`src/rtl/pps_monitor.sv`:
```
// -----------------------------------------------------------------------------
// pps_monitor
//
// Measures an external pulse-per-second input against the local clock and
// reports its health over a Wishbone slave port. The PPS is resynchronised,
// the interval between rising edges is counted in clock cycles, and each
// interval is classified against a programmable nominal period and tolerance.
// A small FSM (IDLE/ACQ/TRACK/LOCKED/LOST) tracks lock, missed pulses and
// out-of-tolerance periods.
//
// Optional feature:
//   PPS_MINMAX_EN  - when defined, min/max period tracking is compiled in
//                    (addresses 3/4). When undefined, those addresses read 0
//                    and writes to them have no effect.
//
// Ports:
//   i_clk          system clock (only clock)
//   i_reset        asynchronous active-high reset
//   i_pps          external PPS, asynchronous to i_clk
//   i_wb_cyc_stb   Wishbone cycle+strobe
//   i_wb_we        Wishbone write enable
//   i_wb_addr      register address (3 bits)
//   i_wb_data      write data
//   o_wb_ack       acknowledge, one cycle after each request
//   o_wb_stall     always 0
//   o_wb_data      registered read data, valid with o_wb_ack
//   o_locked       high while the FSM is in LOCKED
//   o_int          sticky event flag, cleared by a read of address 7
//
// Register map:
//   0 nominal (RW)     1 tolerance (RW)    2 last_period (RO)
//   3 min_period       4 max_period        (any write to 3/4 resets min/max)
//   5 miss_cnt (write clears)              6 bad_cnt (write clears)
//   7 status {26'h0, o_int, o_locked, 1'b0, state[2:0]} (read clears o_int)
//
// FSM state is externally visible through status register bits [2:0].
// -----------------------------------------------------------------------------
module pps_monitor #(
  parameter logic [31:0] CLOCK_FREQUENCY_HZ = 32'd100_000_000,
  parameter logic [31:0] DEFAULT_TOLERANCE  = 32'd1000
) (
  input  logic        i_clk,
  input  logic        i_reset,
  input  logic        i_pps,
  input  logic        i_wb_cyc_stb,
  input  logic        i_wb_we,
  input  logic [2:0]  i_wb_addr,
  input  logic [31:0] i_wb_data,
  output logic        o_wb_ack,
  output logic        o_wb_stall,
  output logic [31:0] o_wb_data,
  output logic        o_locked,
  output logic        o_int
);

  typedef enum logic [2:0] {
    ST_IDLE   = 3'd0,
    ST_ACQ    = 3'd1,
    ST_TRACK  = 3'd2,
    ST_LOCKED = 3'd3,
    ST_LOST   = 3'd4
  } state_t;

  localparam logic [31:0] ALL_ONES = 32'hFFFF_FFFF;

  // ---------------------------------------------------------------------------
  // PPS synchroniser and registered rising-edge detector.
  // i_pps rise -> meta (1) -> sync (2) -> edge_q (3 cycles).
  // ---------------------------------------------------------------------------
  logic pps_meta_q, pps_sync_q, pps_dly_q, edge_q;

  always_ff @(posedge i_clk or posedge i_reset) begin
    if (i_reset) begin
      pps_meta_q <= 1'b0;
      pps_sync_q <= 1'b0;
      pps_dly_q  <= 1'b0;
      edge_q     <= 1'b0;
    end else begin
      pps_meta_q <= i_pps;
      pps_sync_q <= pps_meta_q;
      pps_dly_q  <= pps_sync_q;
      edge_q     <= pps_sync_q & ~pps_dly_q;
    end
  end

  // ---------------------------------------------------------------------------
  // Registers
  // ---------------------------------------------------------------------------
  state_t      state_q, state_d;
  logic [31:0] ctr_q, ctr_d;
  logic [31:0] nominal_q, nominal_d;
  logic [31:0] tol_q, tol_d;
  logic [31:0] last_q, last_d;
  logic [31:0] miss_q, miss_d;
  logic [31:0] bad_q, bad_d;
  logic        int_q, int_d;
  logic        ack_q;
  logic [31:0] rdata_q, rdata_d;
  logic [31:0] min_rd, max_rd;

  // ---------------------------------------------------------------------------
  // Period measurement and classification
  // ---------------------------------------------------------------------------
  logic [31:0]        period;
  logic signed [32:0] diff;
  logic [32:0]        abs_diff;
  logic [32:0]        limit;
  logic               good;
  logic               timeout;

  always_comb begin
    // r_ctr counts cycles since the last edge pulse, so the interval is r_ctr+1.
    // Clamp so a saturated counter does not wrap to a tiny period.
    period   = (ctr_q == ALL_ONES) ? ALL_ONES : ctr_q + 32'd1;
    diff     = $signed({1'b0, period}) - $signed({1'b0, nominal_q});
    abs_diff = diff[32] ? 33'(-diff) : 33'(diff);
    good     = abs_diff <= {1'b0, tol_q};
    limit    = {1'b0, nominal_q} + {1'b0, tol_q};
    // >= rather than == so that lowering nominal/tolerance mid-interval
    // cannot let the counter step past the limit unnoticed.
    timeout  = {1'b0, ctr_q} >= limit;
  end

  // ---------------------------------------------------------------------------
  // FSM next-state and event generation
  // ---------------------------------------------------------------------------
  logic meas;      // edge measured in ACQ/TRACK/LOCKED
  logic bad_evt;
  logic miss_evt;
  logic int_set;

  always_comb begin
    state_d  = state_q;
    meas     = 1'b0;
    bad_evt  = 1'b0;
    miss_evt = 1'b0;
    case (state_q)
      ST_IDLE: begin
        if (edge_q) state_d = ST_ACQ;
      end
      ST_ACQ, ST_TRACK, ST_LOCKED: begin
        if (edge_q) begin
          meas = 1'b1;
          if (good) begin
            state_d = (state_q == ST_ACQ) ? ST_TRACK : ST_LOCKED;
          end else begin
            state_d = ST_ACQ;
            bad_evt = 1'b1;
          end
        end else if (timeout) begin
          state_d  = ST_LOST;
          miss_evt = 1'b1;
        end
      end
      ST_LOST: begin
        // The edge ending a lost interval is not a meaningful period.
        if (edge_q) state_d = ST_ACQ;
      end
      default: state_d = ST_IDLE;
    endcase
    int_set = miss_evt | bad_evt |
              ((state_q == ST_LOCKED) != (state_d == ST_LOCKED));
  end

  // ---------------------------------------------------------------------------
  // Wishbone: a request is any cycle with i_wb_cyc_stb high. The slave never
  // stalls, so every request is accepted the cycle it is presented and is
  // answered by o_wb_ack exactly one cycle later, with o_wb_data valid in that
  // same ack cycle. Back-to-back requests therefore give back-to-back acks.
  // ---------------------------------------------------------------------------
  logic wr, rd;
  assign wr = i_wb_cyc_stb & i_wb_we;
  assign rd = i_wb_cyc_stb & ~i_wb_we;

  always_comb begin
    nominal_d = nominal_q;
    tol_d     = tol_q;
    if (wr && i_wb_addr == 3'd0) nominal_d = i_wb_data;
    if (wr && i_wb_addr == 3'd1) tol_d     = i_wb_data;

    ctr_d = edge_q ? 32'd0 : ((ctr_q == ALL_ONES) ? ctr_q : ctr_q + 32'd1);

    last_d = meas ? period : last_q;

    // A clear coincident with an increment leaves the counter at 1.
    miss_d = miss_q;
    if (wr && i_wb_addr == 3'd5) miss_d = miss_evt ? 32'd1 : 32'd0;
    else if (miss_evt && miss_q != ALL_ONES) miss_d = miss_q + 32'd1;

    bad_d = bad_q;
    if (wr && i_wb_addr == 3'd6) bad_d = bad_evt ? 32'd1 : 32'd0;
    else if (bad_evt && bad_q != ALL_ONES) bad_d = bad_q + 32'd1;

    // A new event wins over a simultaneous read-clear.
    int_d = int_q;
    if (int_set) int_d = 1'b1;
    else if (rd && i_wb_addr == 3'd7) int_d = 1'b0;

    rdata_d = rdata_q;
    if (rd) begin
      case (i_wb_addr)
        3'd0:    rdata_d = nominal_q;
        3'd1:    rdata_d = tol_q;
        3'd2:    rdata_d = last_q;
        3'd3:    rdata_d = min_rd;
        3'd4:    rdata_d = max_rd;
        3'd5:    rdata_d = miss_q;
        3'd6:    rdata_d = bad_q;
        default: rdata_d = {26'h0, int_q, o_locked, 1'b0, state_q};
      endcase
    end
  end

  always_ff @(posedge i_clk or posedge i_reset) begin
    if (i_reset) begin
      state_q   <= ST_IDLE;
      ctr_q     <= 32'd0;
      nominal_q <= CLOCK_FREQUENCY_HZ;
      tol_q     <= DEFAULT_TOLERANCE;
      last_q    <= 32'd0;
      miss_q    <= 32'd0;
      bad_q     <= 32'd0;
      int_q     <= 1'b0;
      ack_q     <= 1'b0;
      rdata_q   <= 32'd0;
    end else begin
      state_q   <= state_d;
      ctr_q     <= ctr_d;
      nominal_q <= nominal_d;
      tol_q     <= tol_d;
      last_q    <= last_d;
      miss_q    <= miss_d;
      bad_q     <= bad_d;
      int_q     <= int_d;
      ack_q     <= i_wb_cyc_stb;
      rdata_q   <= rdata_d;
    end
  end

  // ---------------------------------------------------------------------------
  // Optional min/max period tracking
  // ---------------------------------------------------------------------------
`ifdef PPS_MINMAX_EN
  logic [31:0] min_q, min_d, max_q, max_d;

  always_comb begin
    min_d = min_q;
    max_d = max_q;
    if (wr && (i_wb_addr == 3'd3 || i_wb_addr == 3'd4)) begin
      min_d = ALL_ONES;
      max_d = 32'd0;
    end
    // Applied after the reset so a same-cycle period is not lost.
    if (meas && (state_q == ST_TRACK || state_q == ST_LOCKED)) begin
      if (period < min_d) min_d = period;
      if (period > max_d) max_d = period;
    end
  end

  always_ff @(posedge i_clk or posedge i_reset) begin
    if (i_reset) begin
      min_q <= ALL_ONES;
      max_q <= 32'd0;
    end else begin
      min_q <= min_d;
      max_q <= max_d;
    end
  end

  assign min_rd = min_q;
  assign max_rd = max_q;
`else
  assign min_rd = 32'd0;
  assign max_rd = 32'd0;
`endif

  assign o_wb_ack   = ack_q;
  assign o_wb_stall = 1'b0;
  assign o_wb_data  = rdata_q;
  assign o_locked   = (state_q == ST_LOCKED);
  assign o_int      = int_q;

endmodule
```
`config.mk`:
```
export PLATFORM = asap7
export DESIGN_NAME = pps_monitor
export DESIGN_NICKNAME = d
export VERILOG_FILES = /design/src/rtl/pps_monitor.sv
export SDC_FILE = /design/constraint.sdc
export NUM_CORES = 1
export LEC_CHECK = 0
export ABC_AREA = 1
export BUFFER_PORTS_ARGS = -buffer_cell BUFx2_ASAP7_75t_R
export CAP_MARGIN = 20
export CORE_UTILIZATION = 45
export CORNER = BC
export DETAILED_ROUTE_END_ITERATION = 6
export PLACE_DENSITY = 0.66
export SKIP_CTS_REPAIR_TIMING = 1
export SLEW_MARGIN = 20
export SYNTH_ARGS = -nofsm -noshare
export SYNTH_HDL_FRONTEND = slang
export SYNTH_SLANG_ARGS = --single-unit
```
`constraint.sdc`:
```
# times in ps, capacitances in fF
create_clock -name i_clk -period 1550 [get_ports i_clk]
set_input_delay 0 -clock i_clk [delete_from_list [all_inputs] [get_ports i_clk]]
set_output_delay 0 -clock i_clk [all_outputs]
set_load 5 [all_outputs]
```
# ---- Word level (Yosys, flattened, before mapping)
# Index checks and enable logic that the tools add are counted.
dict set report totals {
  reg_bits 233
  in_bits 40
  out_inout_bits 36
  wordCells 88
}
dict set report classes {
  add_sub_neg 6
  order_cmp 2
  eq_ne 17
  muxes 27
  bitwise 7
  n_reduce_logical 15
}
# operator count
set op_table {}
lappend op_table {{$mux W32} 7}
lappend op_table {{$pmux W32 S6} 1}
lappend op_table {{$add A32 B1 Y32 const B} 3}
lappend op_table {{$ne A32 B32 Y1 const B} 2}
lappend op_table {{$add A32 B32 Y33} 1}
lappend op_table {{$ge A32 B33 Y1} 1}
lappend op_table {{$le A33 B32 Y1} 1}
lappend op_table {{$mux W33} 1}
lappend op_table {{$neg A33 Y33} 1}
lappend op_table {{$sub A32 B32 Y33} 1}
lappend op_table {{$eq A32 B32 Y1 const B} 1}
lappend op_table {{$eq A3 B2 Y1 const B} 5}
lappend op_table {{$eq A3 B3 Y1 const B} 5}
lappend op_table {{$mux W1} 13}
lappend op_table {{$mux W3} 3}
lappend op_table {{$logic_and A1 B1 Y1} 7}
lappend op_table {{$eq A3 B1 Y1 const B} 2}
lappend op_table {{$logic_not A3 Y1} 2}
lappend op_table {{$pmux W3 S2} 1}
lappend op_table {{$reduce_bool A2 Y1} 3}
lappend op_table {{$reduce_or A2 Y1} 2}
lappend op_table {{$and A1 B1 Y1} 3}
lappend op_table {{$reduce_or A3 Y1} 1}
lappend op_table {{$mux W2} 1}
lappend op_table {{4 further kinds} 6}

# ---- Logic depth before layout (Yosys ltp)
# Gate-level depths: netlist of the first run.
dict set report logic_depth {
  ltp_word 13
  mapped_depth 37
  mapped_depth_nobuf 33
}

# ---- Worst setup path after synthesis of the first run
# Ideal clock, no wire load.
dict set report synth_path {
  kind {register -> register}
  startpoint {reg ctr_q[0]}
  endpoint {reg bad_q[16]}
  setup_time_ps 15.0
  arrival_time_ps 641.8
  required_ps 1535.0
  slack_ps 893.2
  stages_incl_launch_ff 34
  n_path_buf 2
  period_less_slack_ps 656.8
  cell_sequence {DFFASRHQNx1 > NOR2x2 > NAND2x2 > NOR2x2 > NAND2x2 > NOR2x2 > BUFx12f > NOR2x2 > NAND2x1 > INVx2 > FAx1 > INVx1 > NOR3x1 > OAI21x1 > XOR2x2 > NOR2x1 > NAND3x1 > NOR3x1 > NAND3x1 > OAI21x1 > NAND2x2 > NOR2x2 > AOI21x1 > OAI21x1 > NAND2x1 > NOR2x1 > NAND2x1 > NOR2x1 > NAND2x1 > OAI21x1 > NOR3x1 > BUFx6f > OAI21x1 > NAND2x1}
}
dict set report synth_via {
  elab_chain_len 11
  elab_cells_between_ends 12
  classes_between {3 x add/sub; 1 x order compare; 1 x eq/ne; 5 x mux; 2 x reduce/logical}
}
# item line_no
set synth_rtl {}
lappend synth_rtl {{from (decl)} 90} ;# logic [31:0] ctr_q, ctr_d;
lappend synth_rtl {{from (signal assigned)} 228} ;# ctr_q <= ctr_d;
lappend synth_rtl {{$add A32 B1 Y32 or $eq A32 B32 Y1 (tied branches)} 114} ;# period = (ctr_q == ALL_ONES) ? ALL_ONES : ctr_q + 32'd1;
lappend synth_rtl {{$mux W32 *} 114}
lappend synth_rtl {{$sub A32 B32 Y33 *} 115} ;# diff = $signed({1'b0, period}) - $signed({1'b0, nominal_q});
lappend synth_rtl {{$neg A33 Y33} 116} ;# abs_diff = diff[32] ? 33'(-diff) : 33'(diff);
lappend synth_rtl {{$mux W33 *} 116}
lappend synth_rtl {{$le A33 B32 Y1 *} 117} ;# good = abs_diff <= {1'b0, tol_q};
lappend synth_rtl {{$mux W1 *} 144} ;# if (good) begin
lappend synth_rtl {{$mux W1 *} 142} ;# if (edge_q) begin
lappend synth_rtl {{$mux W1 *} 137} ;# case (state_q)
lappend synth_rtl {{$logic_and A1 B1 Y1 *} 192} ;# else if (bad_evt && bad_q != ALL_ONES) bad_d = bad_q + 32'd1;
lappend synth_rtl {{$reduce_bool A2 Y1 (no source line) *} -}
lappend synth_rtl {{to (signal assigned)} 222} ;# bad_q <= 32'd0;
lappend synth_rtl {{to (signal assigned)} 233} ;# bad_q <= bad_d;
lappend synth_rtl {{to (decl)} 95} ;# logic [31:0] bad_q, bad_d;
# Mark *: on every way between the ends. The rest lies on a longest branch, timed or not.
# A chain may end at the register's enable or synchronous reset.

# ---- Worst setup path after layout of the first run
dict set report layout_path {
  startpoint {reg ctr_q[0]}
  endpoint {reg bad_q[3]}
}
# The elaborated chain is that of the path after synthesis.

==> results.ini, run 1 <==
[sta]
max_freq_mhz = 1100
min_period_over_period = 0.584
tns_ps = 0
period_needed_ps = 905
clock_skew_ps = 8.55
rsz0062_at_grt = no
worst_slew_margin_rel = 0.189
setup_viol = 0
tightest_slew_ps = 260
hold_viol_final = 0
slew_violations = 0

[global_routing]
grt_max_degree = 71
grt_pass1_wl_um = 12400
grt_overflow = 0
grt_pass1_vias = 22000
grt_usage = 0.113

[final_layout]
drive_gt1_frac = 0.229
num_antenna_cells = 0
fillerInstances = 4062
area_delta_synth_final_pct = 10.7
postLayoutCellArea_um2 = 374
fin_nets = 3274

[die]
start_util = 0.453
row_count = 101
die_h_um = 29.4
dieArea_um2 = 865
io_pins = 76
die_x_um = 29.4
core_um2 = 747

[placed_design]
postPlaceCellArea_um2 = 354
io_buffers = 74
place_hpwl_um = 6710
place_congestion = 0.640

[routing]
wl_m2_um = 3030
viasPerCell = 7.25
drt_iter0_drc = 518
m4WireLength_um = 701
route.detailed.wl_per_inst_um = 2.39
drc = 0
wl_m3_um = 4450
vias = 25300
dr.max_layer_used = M5
dr.pass1.iters = 5
wirelength_um = 8360
drtAntennaViolNets = 0

[cts]
numCtsBuffers = 17
cts_tree = built
cts_root_buffer = BUFx8
h-tree-depth = 1
clkSinkCount = 233
cts_max_path_buffers = 3
clock_latency_ps = 69
path_clk_slew_ps = 15

[synth]
yosysTopAreaCell = DFFASRHQNx1
ys_ff_latch = 233
synthTopCellsByCount = 421 x NOR2x1, 419 x INVx1, 355 x NAND2x1
synth_most_common_cell = NOR2x1
netlist_area_um2 = 338
yosysUniqueCellTypes = 44
async_reset_ff_frac = 1.00
synthFlopType = DFFASRHQNx1
synthCells = 2812
synth_area_leaders = DFFASRHQNx1 26%, NOR2x1 11%, XOR2x2 9.2%
seq_area_frac_synth = 0.261
ys_warn_count = 1
synth.top_cell.area_share = 0.261
syn_area_per_cell_um2 = 0.120

[setup_path]
cp.arrival_ps = 956
end_kind = register
regToRegSetupSlack_ps = 645
crit_required_ps = 1601
cp_num_buf_inv = 0
reg2reg_depth = 27
critPathKind = register to register
r2r_start = ctr_q[0]$_DFFE_PP0P_
cp_slowest_cell = NAND3x2
max_stage_delay_ps = 67
startpoint_type = register
reg2reg_to = bad_q[3]$_DFFE_PP0P_
cp_max_fo = 31
crit_family = simple AND/OR/NAND/NOR gates

[power]
total_power_mw = 1.18
p_leak_nw = 213
power_density_nw_per_um2 = 3140
ir_worst_vdd_mv = 2.41

[worst_hold_path]
min_path_type = primary input to async pin

[outcome]
status = completed

[run]
drv_cap = 0

-- tightest hold or removal path, delay by kind of cell --
family | cells | cell delay [ps]
buf+inv | 7 | 87
-- cells in the final DEF (no fill, tap or decap), types with 4 or more instances in the layout --
cell / n
OR4x1: 7
OA21x2: 21
BUFx8: 4
AO21x1: 215
OAI22x1: 8
DFFASRHQNx1: 233
AND5x1: 4
NOR2x2: 12
OA22x2: 15
NAND3x1: 68
AND2x2: 99
AOI22x1: 15
INVx5: 4
NAND3x2: 4
AO22x1: 10
TIEHIx1: 233
NOR3x1: 21
BUFx2: 261
NAND2x1: 353
XNOR2x2: 21
BUFx16f: 15
BUFx3: 12
OAI21x1: 228
AO221x1: 30
INVx1: 418
AND4x1: 9
NOR2x1: 421
AOI21x1: 160
OA211x2: 14
NAND2x2: 13
AND3x1: 50
INVx2: 5
OR2x2: 14
XOR2x2: 194
MAJx2: 18
-- metal layers --
layer | vias up | global-route usage
M4 | 116 | 0.0179
M6 | 0 | 0
M2 | 14400 | 0.259
M1 | 9577 | -
M5 | 0 | 0.0164
M7 | - | 0
M3 | 1283 | 0.252
-- sequential cells by signal (all words and copies together), names as in the netlist --
register    count
pps_dly_q       1
edge_q          1
o_int           1
pps_sync_q      1
nominal_q      32
o_wb_data      32
o_wb_ack        1
miss_q         32
bad_q          32
ctr_q          32
pps_meta_q      1
tol_q          32
state_q         3
last_q         32
-- final cells by class --
cell class	count	area, um2	area share
multi-input cells	2042	222	0.593
repair buffers	278	21.1	0.0563
tie cells	234	10.2	0.0273
inverters	425	18.7	0.0500
flip-flops and latches	233	88.3	0.236
well taps	253	7.38	0.0197
clock buffers	19	5.42	0.0145
clock inverters	9	1.31	0.00350
-- worst max path at each step --
stage | endpoint | slack (ps) | start | depth (start not counted)
after floorplan | bad_q[16]$_DFFE_PP0P_ | 893 | ctr_q[0]$_DFFE_PP0P_ | 33
after global placement | bad_q[3]$_DFFE_PP0P_ | 700 | ctr_q[0]$_DFFE_PP0P_ | 29
after detailed placement | bad_q[2]$_DFFE_PP0P_ | 685 | ctr_q[0]$_DFFE_PP0P_ | 29
after CTS | bad_q[2]$_DFFE_PP0P_ | 684 | ctr_q[0]$_DFFE_PP0P_ | 29
after global routing | bad_q[2]$_DFFE_PP0P_ | 631 | ctr_q[0]$_DFFE_PP0P_ | 29
final | bad_q[3]$_DFFE_PP0P_ | 645 | ctr_q[0]$_DFFE_PP0P_ | 27
-- power breakdown --
part           switching, mW  internal (mW)  leakage [nW]
clock                 0.0967          0.103          6.20
sequential            0.0455          0.206          24.7
combinational          0.420          0.306           182
total                  0.562          0.615           213
-- stage by stage --
step / util / cells / hold slack (ps) / worst slack (ps)
floorplan: - / 3044 / -9.97 / 893
global placement: 0.473 / 3274 / 1.18 / 700
detailed placement: 0.474 / 3277 / 1.13 / 685
CTS: 0.483 / 3305 / -74.6 / 684
global route: 0.502 / 3493 / 1.07 / 631
finish: 0.502 / 3493 / 0.558 / 645
-- cells by family (layout without fill, tap and decap cells) --
| group | Yosys count | after routing | synth area share |
|---|---|---|---|
| xor gates and xnor gates | 215 | 215 | 0.102 |
| and+or+nand+nor | 1081 | 1081 | 0.306 |
| DFF | 233 | 233 | 0.261 |
| adders and majority gates | 21 | 21 | 0.00879 |
| AOI/OAI and AO/OA | 725 | 725 | 0.239 |
| buffers and inverters | 535 | 731 | 0.0825 |
| other | 2 | 234 | 0.000259 |
Note: power is estimated with default switching activity, not from simulation.
==> run 2: changes to the inputs <==
==> constraint.sdc (replaced) <==
# times in ps, capacitances in fF
create_clock -name i_clk -period 870 [get_ports i_clk]
set_input_delay 0 -clock i_clk [delete_from_list [all_inputs] [get_ports i_clk]]
set_output_delay 0 -clock i_clk [all_outputs]
set_load 5 [all_outputs]
==> run 2 against run 1 <==
- clock power is 75% higher
- sequential power is 79% higher
- clock skew is 1.6 ps lower
- core utilization hardly changed
- register-to-register slack worse by 600 ps
- via count is 0.89% higher
- worst hold slack better by 1.2 ps
- setup slack worse by 600 ps
- wire length is 1.8% higher
- global-route usage is 0.12 points higher
- largest cell class unchanged
- maximum frequency is 9.5% higher
- largest power group unchanged
==> results.ini, run 2 (synthesis results as in run 1) <==
[outcome]
status = completed

[power]
p_int_mw = 1.10
p_leak_nw = 213
swShare = 0.475
power.share.sequential = 0.214
p_switching_mw = 0.998
clockPowerShare = 0.166
ir_worst_vdd_mv = 3.99
combinationalPowerShare = 0.619
power_density_nw_per_um2 = 5600

[cts]
numCtsBuffers = 16
cts_root_buffer = BUFx8
clkSinkCount = 233
clock_latency_ps = 68
h-tree-depth = 1
cts_max_path_buffers = 3
path_clk_slew_ps = 15
cts_tree = built

[setup_path]
end_kind = register
crit_start = ctr_q[0]$_DFFE_PP0P_
critPathMostFrequentCell = NAND2x1
cp_max_fo = 31
crit_required_ps = 922
cp.arrival_ps = 878
r2r_start = ctr_q[0]$_DFFE_PP0P_
regToRegSetupSlack_ps = 44
cp_slowest_cell = DFFASRHQNx1
critPathKind = register to register
startpoint_type = register
max_stage_delay_ps = 61

[die]
die_h_um = 29.4
die_x_um = 29.4
core_um2 = 747
row_count = 101
start_util = 0.453
dieArea_um2 = 865
io_pins = 76

[sta]
clock_skew_ps = 6.95
worst_slack_ps = 43.7
setup_viol = 0
tns_ps = 0
hold_viol_final = 0
worst_slew_margin_rel = 0.370
slew_violations = 0
tightest_slew_ps = 202
rsz0062_at_grt = no
min_period_over_period = 0.950
max_freq_mhz = 1210
timing.hold.ws_ps = 1.74
period_needed_ps = 826

[global_routing]
grt_overflow = 0
grt_pass1_wl_um = 12500
grt_usage = 0.114
grt_pass1_vias = 22000
grt_max_degree = 89

[final_layout]
final_cell_mix = 421 x NOR2x1, 418 x INVx1, 353 x NAND2x1, 263 x BUFx2
final_common_cell = NOR2x1
fin_nets = 3278
area_delta_synth_final_pct = 10.8
num_antenna_cells = 0
drive_gt1_frac = 0.230
fin_cells = 3498

[placed_design]
place_congestion = 0.632
io_buffers = 74
place_hpwl_um = 6830
preCtsSetupSlack_ps = 68.7
place_inst = 3284

[routing]
route.detailed.wl_per_inst_um = 2.43
drtAntennaViolNets = 0
drt_iter0_drc = 396
viasPerCell = 7.31
drc = 0
vias = 25600
dr.pass1.iters = 4
wirelength_um = 8510

[worst_hold_path]
holdCritStartpoint = i_wb_we
min_path_type = primary input to register

[run]
drv_cap = 0

==> run 2: cell count changes in the layout (fill, tap and decap cells not counted), sizes merged <==
cell | previous run | this run
BUF | 297 | 306
CKINVDC | 2 | 1
INV | 432 | 429
==> run 2: per-layer routing <==
metal  vias to the layer above  wire (um)  track usage  part of all wire
M3                        1368       4560        0.256              0.54
M2                       14500       3100        0.262              0.36
M1                        9587          -            -                 -
M6                           0          0            0                 0
M4                         125        657       0.0166             0.077
M5                           0        188       0.0175             0.022
M7                           -          0            0                 0
==> run 2: worst max-delay path, delay by kind of cell, from the launching register on <==
family / cells / cell delay [ps]
buffers and inverters: 5 / 120
XOR/XNOR: 1 / 34
AO/OA/AOI/OAI: 7 / 144
flip-flops: 1 / 61
AND/OR/NAND/NOR: 19 / 396
==> run 2: per-stage QoR <==
step | total power, mW | utilization | cell area (um2)
after floorplan | 1.59 | - | 348
after global placement | 1.72 | 0.474 | 354
after detailed placement | 1.73 | 0.475 | 355
after CTS | 2.08 | 0.484 | 361
after global routing | 2.16 | 0.502 | 375
final | 2.10 | 0.502 | 375
==> run 2: worst paths after layout <==
check | to | cells past startpoint
setup / recovery | bad_q[2]$_DFFE_PP0P_ | 32
hold / removal | o_wb_data[11]$_DFFE_PP0P_ | 5
setup reg to reg | bad_q[2]$_DFFE_PP0P_ | 32
hold reg to reg | pps_sync_q$_DFF_PP0_ | 1
max in group asynchronous | last_q[17]$_DFFE_PP0P_ | 8
min in group asynchronous | tol_q[7]$_DFFE_PP1P_ | 6
==> run 2: area by class of cell <==
| cell class | instances | area, um2 |
|---|---|---|
| inverter | 425 | 18.7 |
| tie | 234 | 10.2 |
| clock buffer | 23 | 5.82 |
| fill | 4125 | 372 |
| clock inverter | 5 | 0.700 |
| timing repair buffer | 283 | 21.4 |
| tap | 253 | 7.38 |
| sequential | 233 | 88.3 |
| multi-input combinational | 2042 | 222 |
==> run 2: power by group through the flow <==
stage               combinational (mW)  clock [mW]  sequential [mW]
floorplan                         1.15           0            0.435
global placement                  1.26           0            0.455
detailed placement                1.27           0            0.457
CTS                               1.28       0.353            0.450
global route                      1.35       0.365            0.455
finish                            1.30       0.349            0.450
